===== src/rtl/multi_source_arbiter_pkg.sv =====
// Shared constants and helpers for the multi-source arbitrated register.
package multi_src_pkg;

    localparam int MODE_FIXED = 0;
    localparam int MODE_RR    = 1;

    // True when two or more bits of the (zero-extended) request vector are set
    function automatic logic more_than_one(input logic [15:0] v);
        int cnt;
        cnt = 0;
        for (int i = 0; i < 16; i++) begin
            if (v[i]) cnt++;
        end
        return (cnt > 1);
    endfunction

endpackage


===== src/rtl/multi_source_arbiter_rr_pick.sv =====
// Combinational winner selection: first set request at or above ptr, wrapping.
// The request vector is doubled so the wrap-around search becomes a plain
// lowest-bit priority encode; the lower copy is masked below ptr.
module rr_pick #(
    parameter int N     = 4,
    parameter int PTR_W = (N > 1) ? $clog2(N) : 1
) (
    input  logic [N-1:0]     req,
    input  logic [PTR_W-1:0] ptr,
    output logic [PTR_W-1:0] winner,
    output logic             any
);

    logic [N-1:0]   mask;
    logic [2*N-1:0] dbl;
    logic           found;

    // Build the masked double-width vector and encode its lowest set bit
    always_comb begin
        mask   = '0;
        dbl    = '0;
        found  = 1'b0;
        winner = '0;
        any    = |req;
        for (int i = 0; i < N; i++) begin
            mask[i] = (i >= int'(ptr));
        end
        dbl = {req, req & mask};
        for (int i = 0; i < 2 * N; i++) begin
            if (!found && dbl[i]) begin
                found  = 1'b1;
                winner = PTR_W'(i % N);
            end
        end
    end

endmodule


===== src/rtl/multi_source_arbiter.sv =====
// N-source arbitrated register: one winner per cycle drives a single output
// register, and cycles with several requesters are counted as contention.
module multi_source_arbiter
    import multi_src_pkg::*;
#(
    parameter int N_SRC  = 4,
    parameter int DATA_W = 8,
    parameter int MODE   = 1,
    parameter int CNT_W  = 16
) (
    input  logic                    clk,
    input  logic                    rst,
    input  logic [N_SRC-1:0]        req,
    input  logic [N_SRC*DATA_W-1:0] data,
    input  logic                    clr_cnt,
    output logic [DATA_W-1:0]       out_q,
    output logic                    out_valid,
    output logic [N_SRC-1:0]        gnt,
    output logic                    conflict,
    output logic [CNT_W-1:0]        conflict_cnt
);

    localparam int PTR_W = $clog2(N_SRC);

    logic [PTR_W-1:0] ptr;
    logic [PTR_W-1:0] pick_ptr;
    logic [PTR_W-1:0] winner;
    logic [PTR_W-1:0] ptr_next;
    logic             any;
    logic             multi;

    // Fixed priority is round robin with the search always starting at zero
    assign pick_ptr = (MODE == MODE_RR) ? ptr : '0;
    assign multi    = more_than_one(16'(req));
    assign ptr_next = (winner == PTR_W'(N_SRC - 1)) ? '0 : winner + 1'b1;

    rr_pick #(
        .N     (N_SRC),
        .PTR_W (PTR_W)
    ) u_pick (
        .req    (req),
        .ptr    (pick_ptr),
        .winner (winner),
        .any    (any)
    );

    // Output register, grant, pointer and contention pulse; reset wins everything
    always_ff @(posedge clk) begin
        if (rst) begin
            out_q     <= '0;
            out_valid <= 1'b0;
            gnt       <= '0;
            conflict  <= 1'b0;
            ptr       <= '0;
        end else begin
            conflict <= multi;
            if (any) begin
                out_q     <= data[int'(winner) * DATA_W +: DATA_W];
                gnt       <= N_SRC'(1) << winner;
                out_valid <= 1'b1;
                if (MODE == MODE_RR) ptr <= ptr_next;
            end else begin
                gnt       <= '0;
                out_valid <= 1'b0;
            end
        end
    end

    // Saturating contention counter; an explicit clear beats a same-cycle increment
    always_ff @(posedge clk) begin
        if (rst || clr_cnt) begin
            conflict_cnt <= '0;
        end else if (multi && (conflict_cnt != {CNT_W{1'b1}})) begin
            conflict_cnt <= conflict_cnt + 1'b1;
        end
    end

endmodule


===== config.mk =====
export PLATFORM = ihp-sg13g2
export DESIGN_NAME = multi_source_arbiter
export DESIGN_NICKNAME = d
export VERILOG_FILES = /design/src/rtl/multi_source_arbiter_pkg.sv /design/src/rtl/multi_source_arbiter_rr_pick.sv /design/src/rtl/multi_source_arbiter.sv
export SDC_FILE = /design/constraint.sdc
export NUM_CORES = 1
export LEC_CHECK = 0
export ABC_AREA = 0
export ABC_CLOCK_PERIOD_IN_PS = 2400
export BUFFER_PORTS_ARGS = -buffer_cell sg13g2_buf_2
export CAP_MARGIN = 5
export CORE_MARGIN = 30
export CORE_UTILIZATION = 45
export DETAILED_ROUTE_END_ITERATION = 12
export PLACE_DENSITY_LB_ADDON = 0.08
export SLEW_MARGIN = 20
export SYNTH_ARGS = -nofsm -noshare
export SYNTH_HDL_FRONTEND = slang
export SYNTH_SLANG_ARGS = --single-unit

===== constraint.sdc =====
create_clock -name clk -period 2.4 [get_ports clk]
set_input_delay 0.24 -clock clk [delete_from_list [all_inputs] [get_ports clk]]
set_output_delay 0.24 -clock clk [all_outputs]
set_load 0.02 [all_outputs]

==> metrics, run 1 <==
Initial Utilization 0.475; fin crit share 0.660; share of post-route cells with drive strength above 1 0.271; post-synthesis simple-gate area fraction 0.227; crit-path cells mux2_1 > nand2_1 > nand3_1 > buf_1 > buf_1 > mux2_1 > o21ai_1 > o21ai_1; # rows 21; count leader, synth dfrbpq_1; Placed Area 3970 sq um; routed via count 1447; Setup crit end kind register; area grow syn2layout 31.0%; IO Pins 69; vias in the first global route 1530; Worst VDD drop between 2000 and 3000 uV; CP max-delay cell nand3_1; first-pass GRT wire length 10.3 mm; Hold Crit Class in2reg; skew final about 0.0021 ns; total negative setup slack 0 ns; Post-DRT Antenna Nets 0; P_int 0.00100 W; Synth top area share 0.501; dominant synthesized flop cell dfrbpq_1; nets roughly 330; pins over their fanout limit 0; # resized after CTS 0; CTS tree done; Synth Area per Inst 17.0 sq um; DP Wirelength 5.92 mm; Core ar. around 6600 sq um; Sw Ratio 0.187; Pleak approximately 170 nW; Post-Synthesis Cells 184; largest fanout on the critical path 8; Yosys cell types 27; largest net degree at the start of global routing 9; Final WS setup 0.817 ns; height of the die 143 um; CTS Buf Count 9; final setup vio count 0; xor/xnor share of the synthesized area 0.0603; WS Path Type reg2reg; Buf/Inv on CP 2; Fmax achieved approximately 630 MHz; Top delay family on crit path buffers and inverters; # hold bufs at CTS 0; GPL Wtd Cong roughly 0.57; minimum clock period 1.58 ns; Synth top cells by count dfrbpq_1, nor2_1, nand2_1, inv_1; buffer levels on the longest clock path 2; Worst slew margin 0.858; post-synthesis compound-gate area fraction 0.0753; DIE AREA a little over 20000 sq um; Startpoint Class register; Flop pwr share 0.634; Syn. warnings 1; WP data arrival around 1.7 ns; mux cell area share after synthesis 0.0945; Metal4 Wirelength 18 um; Slew Limit Fails 0; DRC viols 0; max_cap viols 0; Routed Metal3 length 3.21 mm; final hold vios 0; Fillers 374; switching power 0.000230 W; Tot GR Track Use 0.0477; routed wire length per instance 24.2 um; initial antenna violation count 0; clk slew on worst S/H paths 0.04 ns; register area about 1600 sq um; final instance area 4100 sq um; power density cells 301 nW/um^2; multi-input logic area around 1400 sq um; Clk Latency, worst-skew pair 0.22 ns; via density per instance 4.96; drt pass-1 iters 3; leading area contributor after synthesis dfrbpq_1; clock share of power 0.206; largest family of logic cells by synthesized area simple AND/OR/NAND/NOR gates; Worst Tran Pin Value 0.355 ns; crit-path max cell delay 0.29 ns; clock sink count 32; CTS H-Tree Depth 3; Die Wd 143 um; Clk Tree Root Cell buf_4; Seq/Total Area, Yosys 0.501; status finished, final reports clean; final wirelength 7.06 mm; Synth area leaders dfrbpq_1, nor2_1, mux2_1; tap cells 0; Setup Buffers After CTS 0; pre-CTS setup slack 0.771 ns; Congestion Overflow GR 0; WL Metal2 between 3 and 4 mm; WP data required around 2.5 ns; flops & latches, synth 32; PortBufs 68; Comb power frac 0.160; DRT iter0 DRCs 74; ANT cells 0; RSZ-0062 raised after global routing false; Synth Cell Area 3130 sq um
## kinds of logic (layout without fill, tap and decap cells)
kind of cell / Yosys count / count (layout)
multiplexers: 13 / 13
XOR/XNOR: 13 / 13
buffers and inverters: 20 / 97
flip-flops: 32 / 32
AO/OA/AOI/OAI: 23 / 23
AND/OR/NAND/NOR: 82 / 82
other: 1 / 32
## power by group through the flow
stage	clock, W	sequential (W)	combinational [W]
final	0.000254	0.000781	0.000198
after global routing	0.000281	0.000783	0.000218
after CTS	0.000262	0.000781	0.000200
after detailed placement	0	0.000789	0.000200
after global placement	0	0.000788	0.000197
after floorplan	0	0.000804	0.000115
## placed cells by master (no fill, tap or decap), drive strengths merged
master / count
a21o: 4
a21oi: 6
a221oi: 1
a22oi: 4
and2: 3
and3: 1
buf: 84
dfrbpq: 32
inv: 13
mux2: 10
mux4: 3
nand2: 14
nand2b: 2
nand3: 7
nand3b: 1
nand4: 7
nor2: 27
nor2b: 3
nor3: 10
nor4: 1
o21ai: 8
or2: 5
or4: 1
tiehi: 32
xnor2: 8
xor2: 5
## metrics by stage
| step | hold slack, ns | util | power (W) | std cells |
|---|---|---|---|---|
| final | 0.170 | 0.622 | 0.00123 | 292 |
| after global routing | 0.159 | 0.622 | 0.00128 | 292 |
| after CTS | 0.165 | 0.622 | 0.00124 | 292 |
| after detailed placement | 0.277 | 0.602 | 0.000989 | 283 |
| after global placement | 0.281 | 0.602 | 0.000985 | 283 |
| after floorplan | 0.299 | - | 0.000919 | 215 |
## cell type report
| cell class | instances | share of cell area |
|---|---|---|
| Clock buffer | 9 | 0.0319 |
| Inverter | 13 | 0.0173 |
| Multi-Input combinational cell | 131 | 0.349 |
| Sequential cell | 32 | 0.382 |
| Tie cell | 32 | 0.0567 |
| Timing Repair Buffer | 75 | 0.163 |
## per-layer routing
layer / global-route usage / vias to the layer above / share of wire
Metal2: 0.116 / 604 / 0.54
Metal5: 0 / - / 0
Metal4: 0 / 0 / 0.0025
Metal3: 0.0790 / 4 / 0.46
Metal1: - / 839 / -
## final timing paths
check | start | slack (ns) | to | depth (start not counted)
worst max register to register | pick_ptr[1]$_SDFFE_PP0P_ | 0.82 | out_q[3]$_SDFFE_PP0P_ | 8
worst min register to register | out_q[7]$_SDFFE_PP0P_ | 0.29 | out_q[7]$_SDFFE_PP0P_ | 2
worst max-delay path | pick_ptr[1]$_SDFFE_PP0P_ | 0.82 | out_q[3]$_SDFFE_PP0P_ | 8
worst min-delay path | rst | 0.17 | conflict$_SDFF_PP0_ | 2
## sequential cells by signal, indices dropped and copies added (netlist names)
register	count
conflict	1
out_q	8
pick_ptr	2
gnt	4
out_valid	1
conflict_cnt	16
Power figures use the tool's default switching activity.
==> run 2: changes to the inputs <==
--- a/config.mk
+++ b/config.mk
@@ -6,7 +6,7 @@
 export NUM_CORES = 1
 export LEC_CHECK = 0
 export ABC_AREA = 0
-export ABC_CLOCK_PERIOD_IN_PS = 2400
+export ABC_CLOCK_PERIOD_IN_PS = 1640
 export BUFFER_PORTS_ARGS = -buffer_cell sg13g2_buf_2
 export CAP_MARGIN = 5
 export CORE_MARGIN = 30
==> constraint.sdc (replaced) <==
create_clock -name clk -period 1.64 [get_ports clk]
set_input_delay 0.164 -clock clk [delete_from_list [all_inputs] [get_ports clk]]
set_output_delay 0.164 -clock clk [all_outputs]
set_load 0.02 [all_outputs]
==> metrics, run 2 (synthesis gave the netlist of run 1 again) <==
nets 335 (+0.60%); # resized after CTS 0 (unchanged); Clk Tree Root Cell buf_4; DRT iter0 DRCs 60 (-19%); worst reg2reg startpoint conflict_cnt[1]$_SDFFE_PP0P_; DRC viols 0 (unchanged); Slew Limit Fails 0 (unchanged); area grow syn2layout 31.4%; RSZ-0062 raised after global routing false; Tot GR Track Use 0.0477 (+0.0000495); final instance area 4110 sq um (+0.35%); drt pass-1 iters 4 (+1); max reg flops 16 (unchanged); DIE AREA 20600 sq um (unchanged); Pleak 172 nW (+0.82%); GPL Wtd Cong 0.566 (unchanged); biggest regs conflict_cnt x16, out_q x8, gnt x4; first-pass GRT wire length 10.3 mm (-0.21%); share of post-route cells with drive strength above 1 0.269 (-0.00184); CTS tree done; via density per instance 4.97 (+0.21%); switching power 0.000330 W (+43%); Worst Tran Pin Value 0.332 ns (-0.0234 ns); PortBufs 68 (unchanged); pins over their fanout limit 0 (unchanged); # rows 21 (unchanged); Reg2Reg Setup Slack 0.17 ns (-0.64 ns); hold slack final 0.101 ns (-0.0697 ns); clk slew on worst S/H paths 0.04 ns (about the same); Die Wd 143 um (unchanged); routed via count 1460 (+0.90%); Hold Crit Class in2reg; P_int 0.00147 W (+46%); final hold vios 0 (unchanged); WS Path Type reg2reg; Fmax achieved 682 MHz (+8.0%); Comb power frac 0.160 (about the same); final wirelength 6.95 mm (-1.6%); CTS H-Tree Depth 3 (unchanged); total negative setup slack 0 ns (unchanged); Clk Latency, worst-skew pair 0.22 ns (about the same); Post-DRT Antenna Nets 0 (unchanged); clock share of power 0.205 (about the same); Placed Area 3980 sq um (+0.37%); IO Pins 69 (unchanged); routed wire length per instance 23.6 um (-2.3%); Reg-to-Reg End conflict_cnt[9]$_SDFFE_PP0P_; Congestion Overflow GR 0 (unchanged); ANT cells 0 (unchanged); skew final 0.00358 ns (+0.00151 ns); height of the die 143 um (unchanged); initial antenna violation count 0 (unchanged); max_cap viols 0 (unchanged); Worst VDD drop 3990 uV (+45%); R2R depth 6 (-2); Startpoint Class register; Setup Buffers After CTS 0 (unchanged); largest fanout on the critical path 7 (-1); vias in the first global route 1545 (+0.98%); worst hold path stage count 2 (unchanged); Fillers 356 (-4.8%); Worst slew margin 0.868 (+0.00931); WP data required 1.73 ns (-0.76 ns); Setup crit end kind register; pre-CTS setup slack 0.204 ns (-0.568 ns); commonest non-fill, non-tap cells in the layout buf_2, dfrbpq_1, tiehi; tap cells 0 (unchanged); largest net degree at the start of global routing 9 (unchanged); Min-Delay Startpoint rst; WP data arrival 1.56 ns (-0.11 ns); most common cell after layout, fill and taps aside buf_2; Final WS setup 0.174 ns (-0.643 ns); status finished, final reports clean; clock sink count 32 (unchanged); Initial Utilization 0.475 (unchanged); worst hold endpoint conflict$_SDFF_PP0_; CTS Buf Count 9 (unchanged); fin crit share 0.894 (+0.234); Flop pwr share 0.635 (about the same); most flop-heavy register conflict_cnt; power density cells 437 nW/um^2 (+45%); minimum clock period 1.47 ns (-0.117 ns); buffer levels on the longest clock path 2 (unchanged); DP Wirelength 5.93 mm (+0.14%); Sw Ratio 0.183 (-0.00310); Core ar. 6590 sq um (unchanged); # hold bufs at CTS 0 (unchanged); fin util 0.624 (+0.00220); final setup vio count 0 (unchanged)
[run 2: changes by cell type in the layout (fill, tap and decap cells not counted), sizes merged]
cell / previous run / this run
buf: 84 / 86
[run 2: power groups by stage]
stage	Clock [W]	Sequential, W	Combinational (W)
2_1_floorplan	0	0.00118	0.000168
3_3_place_gp	0	0.00115	0.000290
3_5_place_dp	0	0.00115	0.000292
4_1_cts	0.000386	0.00114	0.000293
5_1_grt	0.000414	0.00115	0.000319
6_report	0.000368	0.00114	0.000288
[run 2: critical path, cell delays in order (launching register included)]
cell and delay, ns:
dfrbpq_1 0.23, nand4_1 0.24, or2_1 0.18, nor4_2 0.30
nand4_1 0.20, xor2_1 0.13, nor2_1 0.06
[run 2: layer usage]
layer	global-route usage	vias up	wire, um
Metal1	-	844	-
Metal2	0.114	610	3660
Metal3	0.0804	6	3240
Metal4	0	0	46
Metal5	0	-	0
[run 2: stage by stage]
step / instances / power, W
3_3_place_gp: 285 / 0.00144
4_1_cts: 294 / 0.00182
3_5_place_dp: 285 / 0.00145
5_1_grt: 294 / 0.00188
6_report: 294 / 0.00180
2_1_floorplan: 215 / 0.00135
[run 2: worst max path at each step]
stage,startpoint,to,cells after the start
after CTS,conflict_cnt[1]$_SDFFE_PP0P_,conflict_cnt[9]$_SDFFE_PP0P_,6
after floorplan,conflict_cnt[1]$_SDFFE_PP0P_,conflict_cnt[9]$_SDFFE_PP0P_,6
after global routing,conflict_cnt[1]$_SDFFE_PP0P_,conflict_cnt[9]$_SDFFE_PP0P_,6
after global placement,conflict_cnt[1]$_SDFFE_PP0P_,conflict_cnt[9]$_SDFFE_PP0P_,6
after detailed placement,conflict_cnt[1]$_SDFFE_PP0P_,conflict_cnt[9]$_SDFFE_PP0P_,6
final,conflict_cnt[1]$_SDFFE_PP0P_,conflict_cnt[9]$_SDFFE_PP0P_,6
[run 2: area by class of cell]
type	instances	area, sq um	share of cell area
multi-input cells	131	1430	0.348
inverters	13	70.8	0.0172
tie cells	32	232	0.0565
flip-flops and latches	32	1570	0.381
clock buffers	9	131	0.0318
repair buffers	77	682	0.166
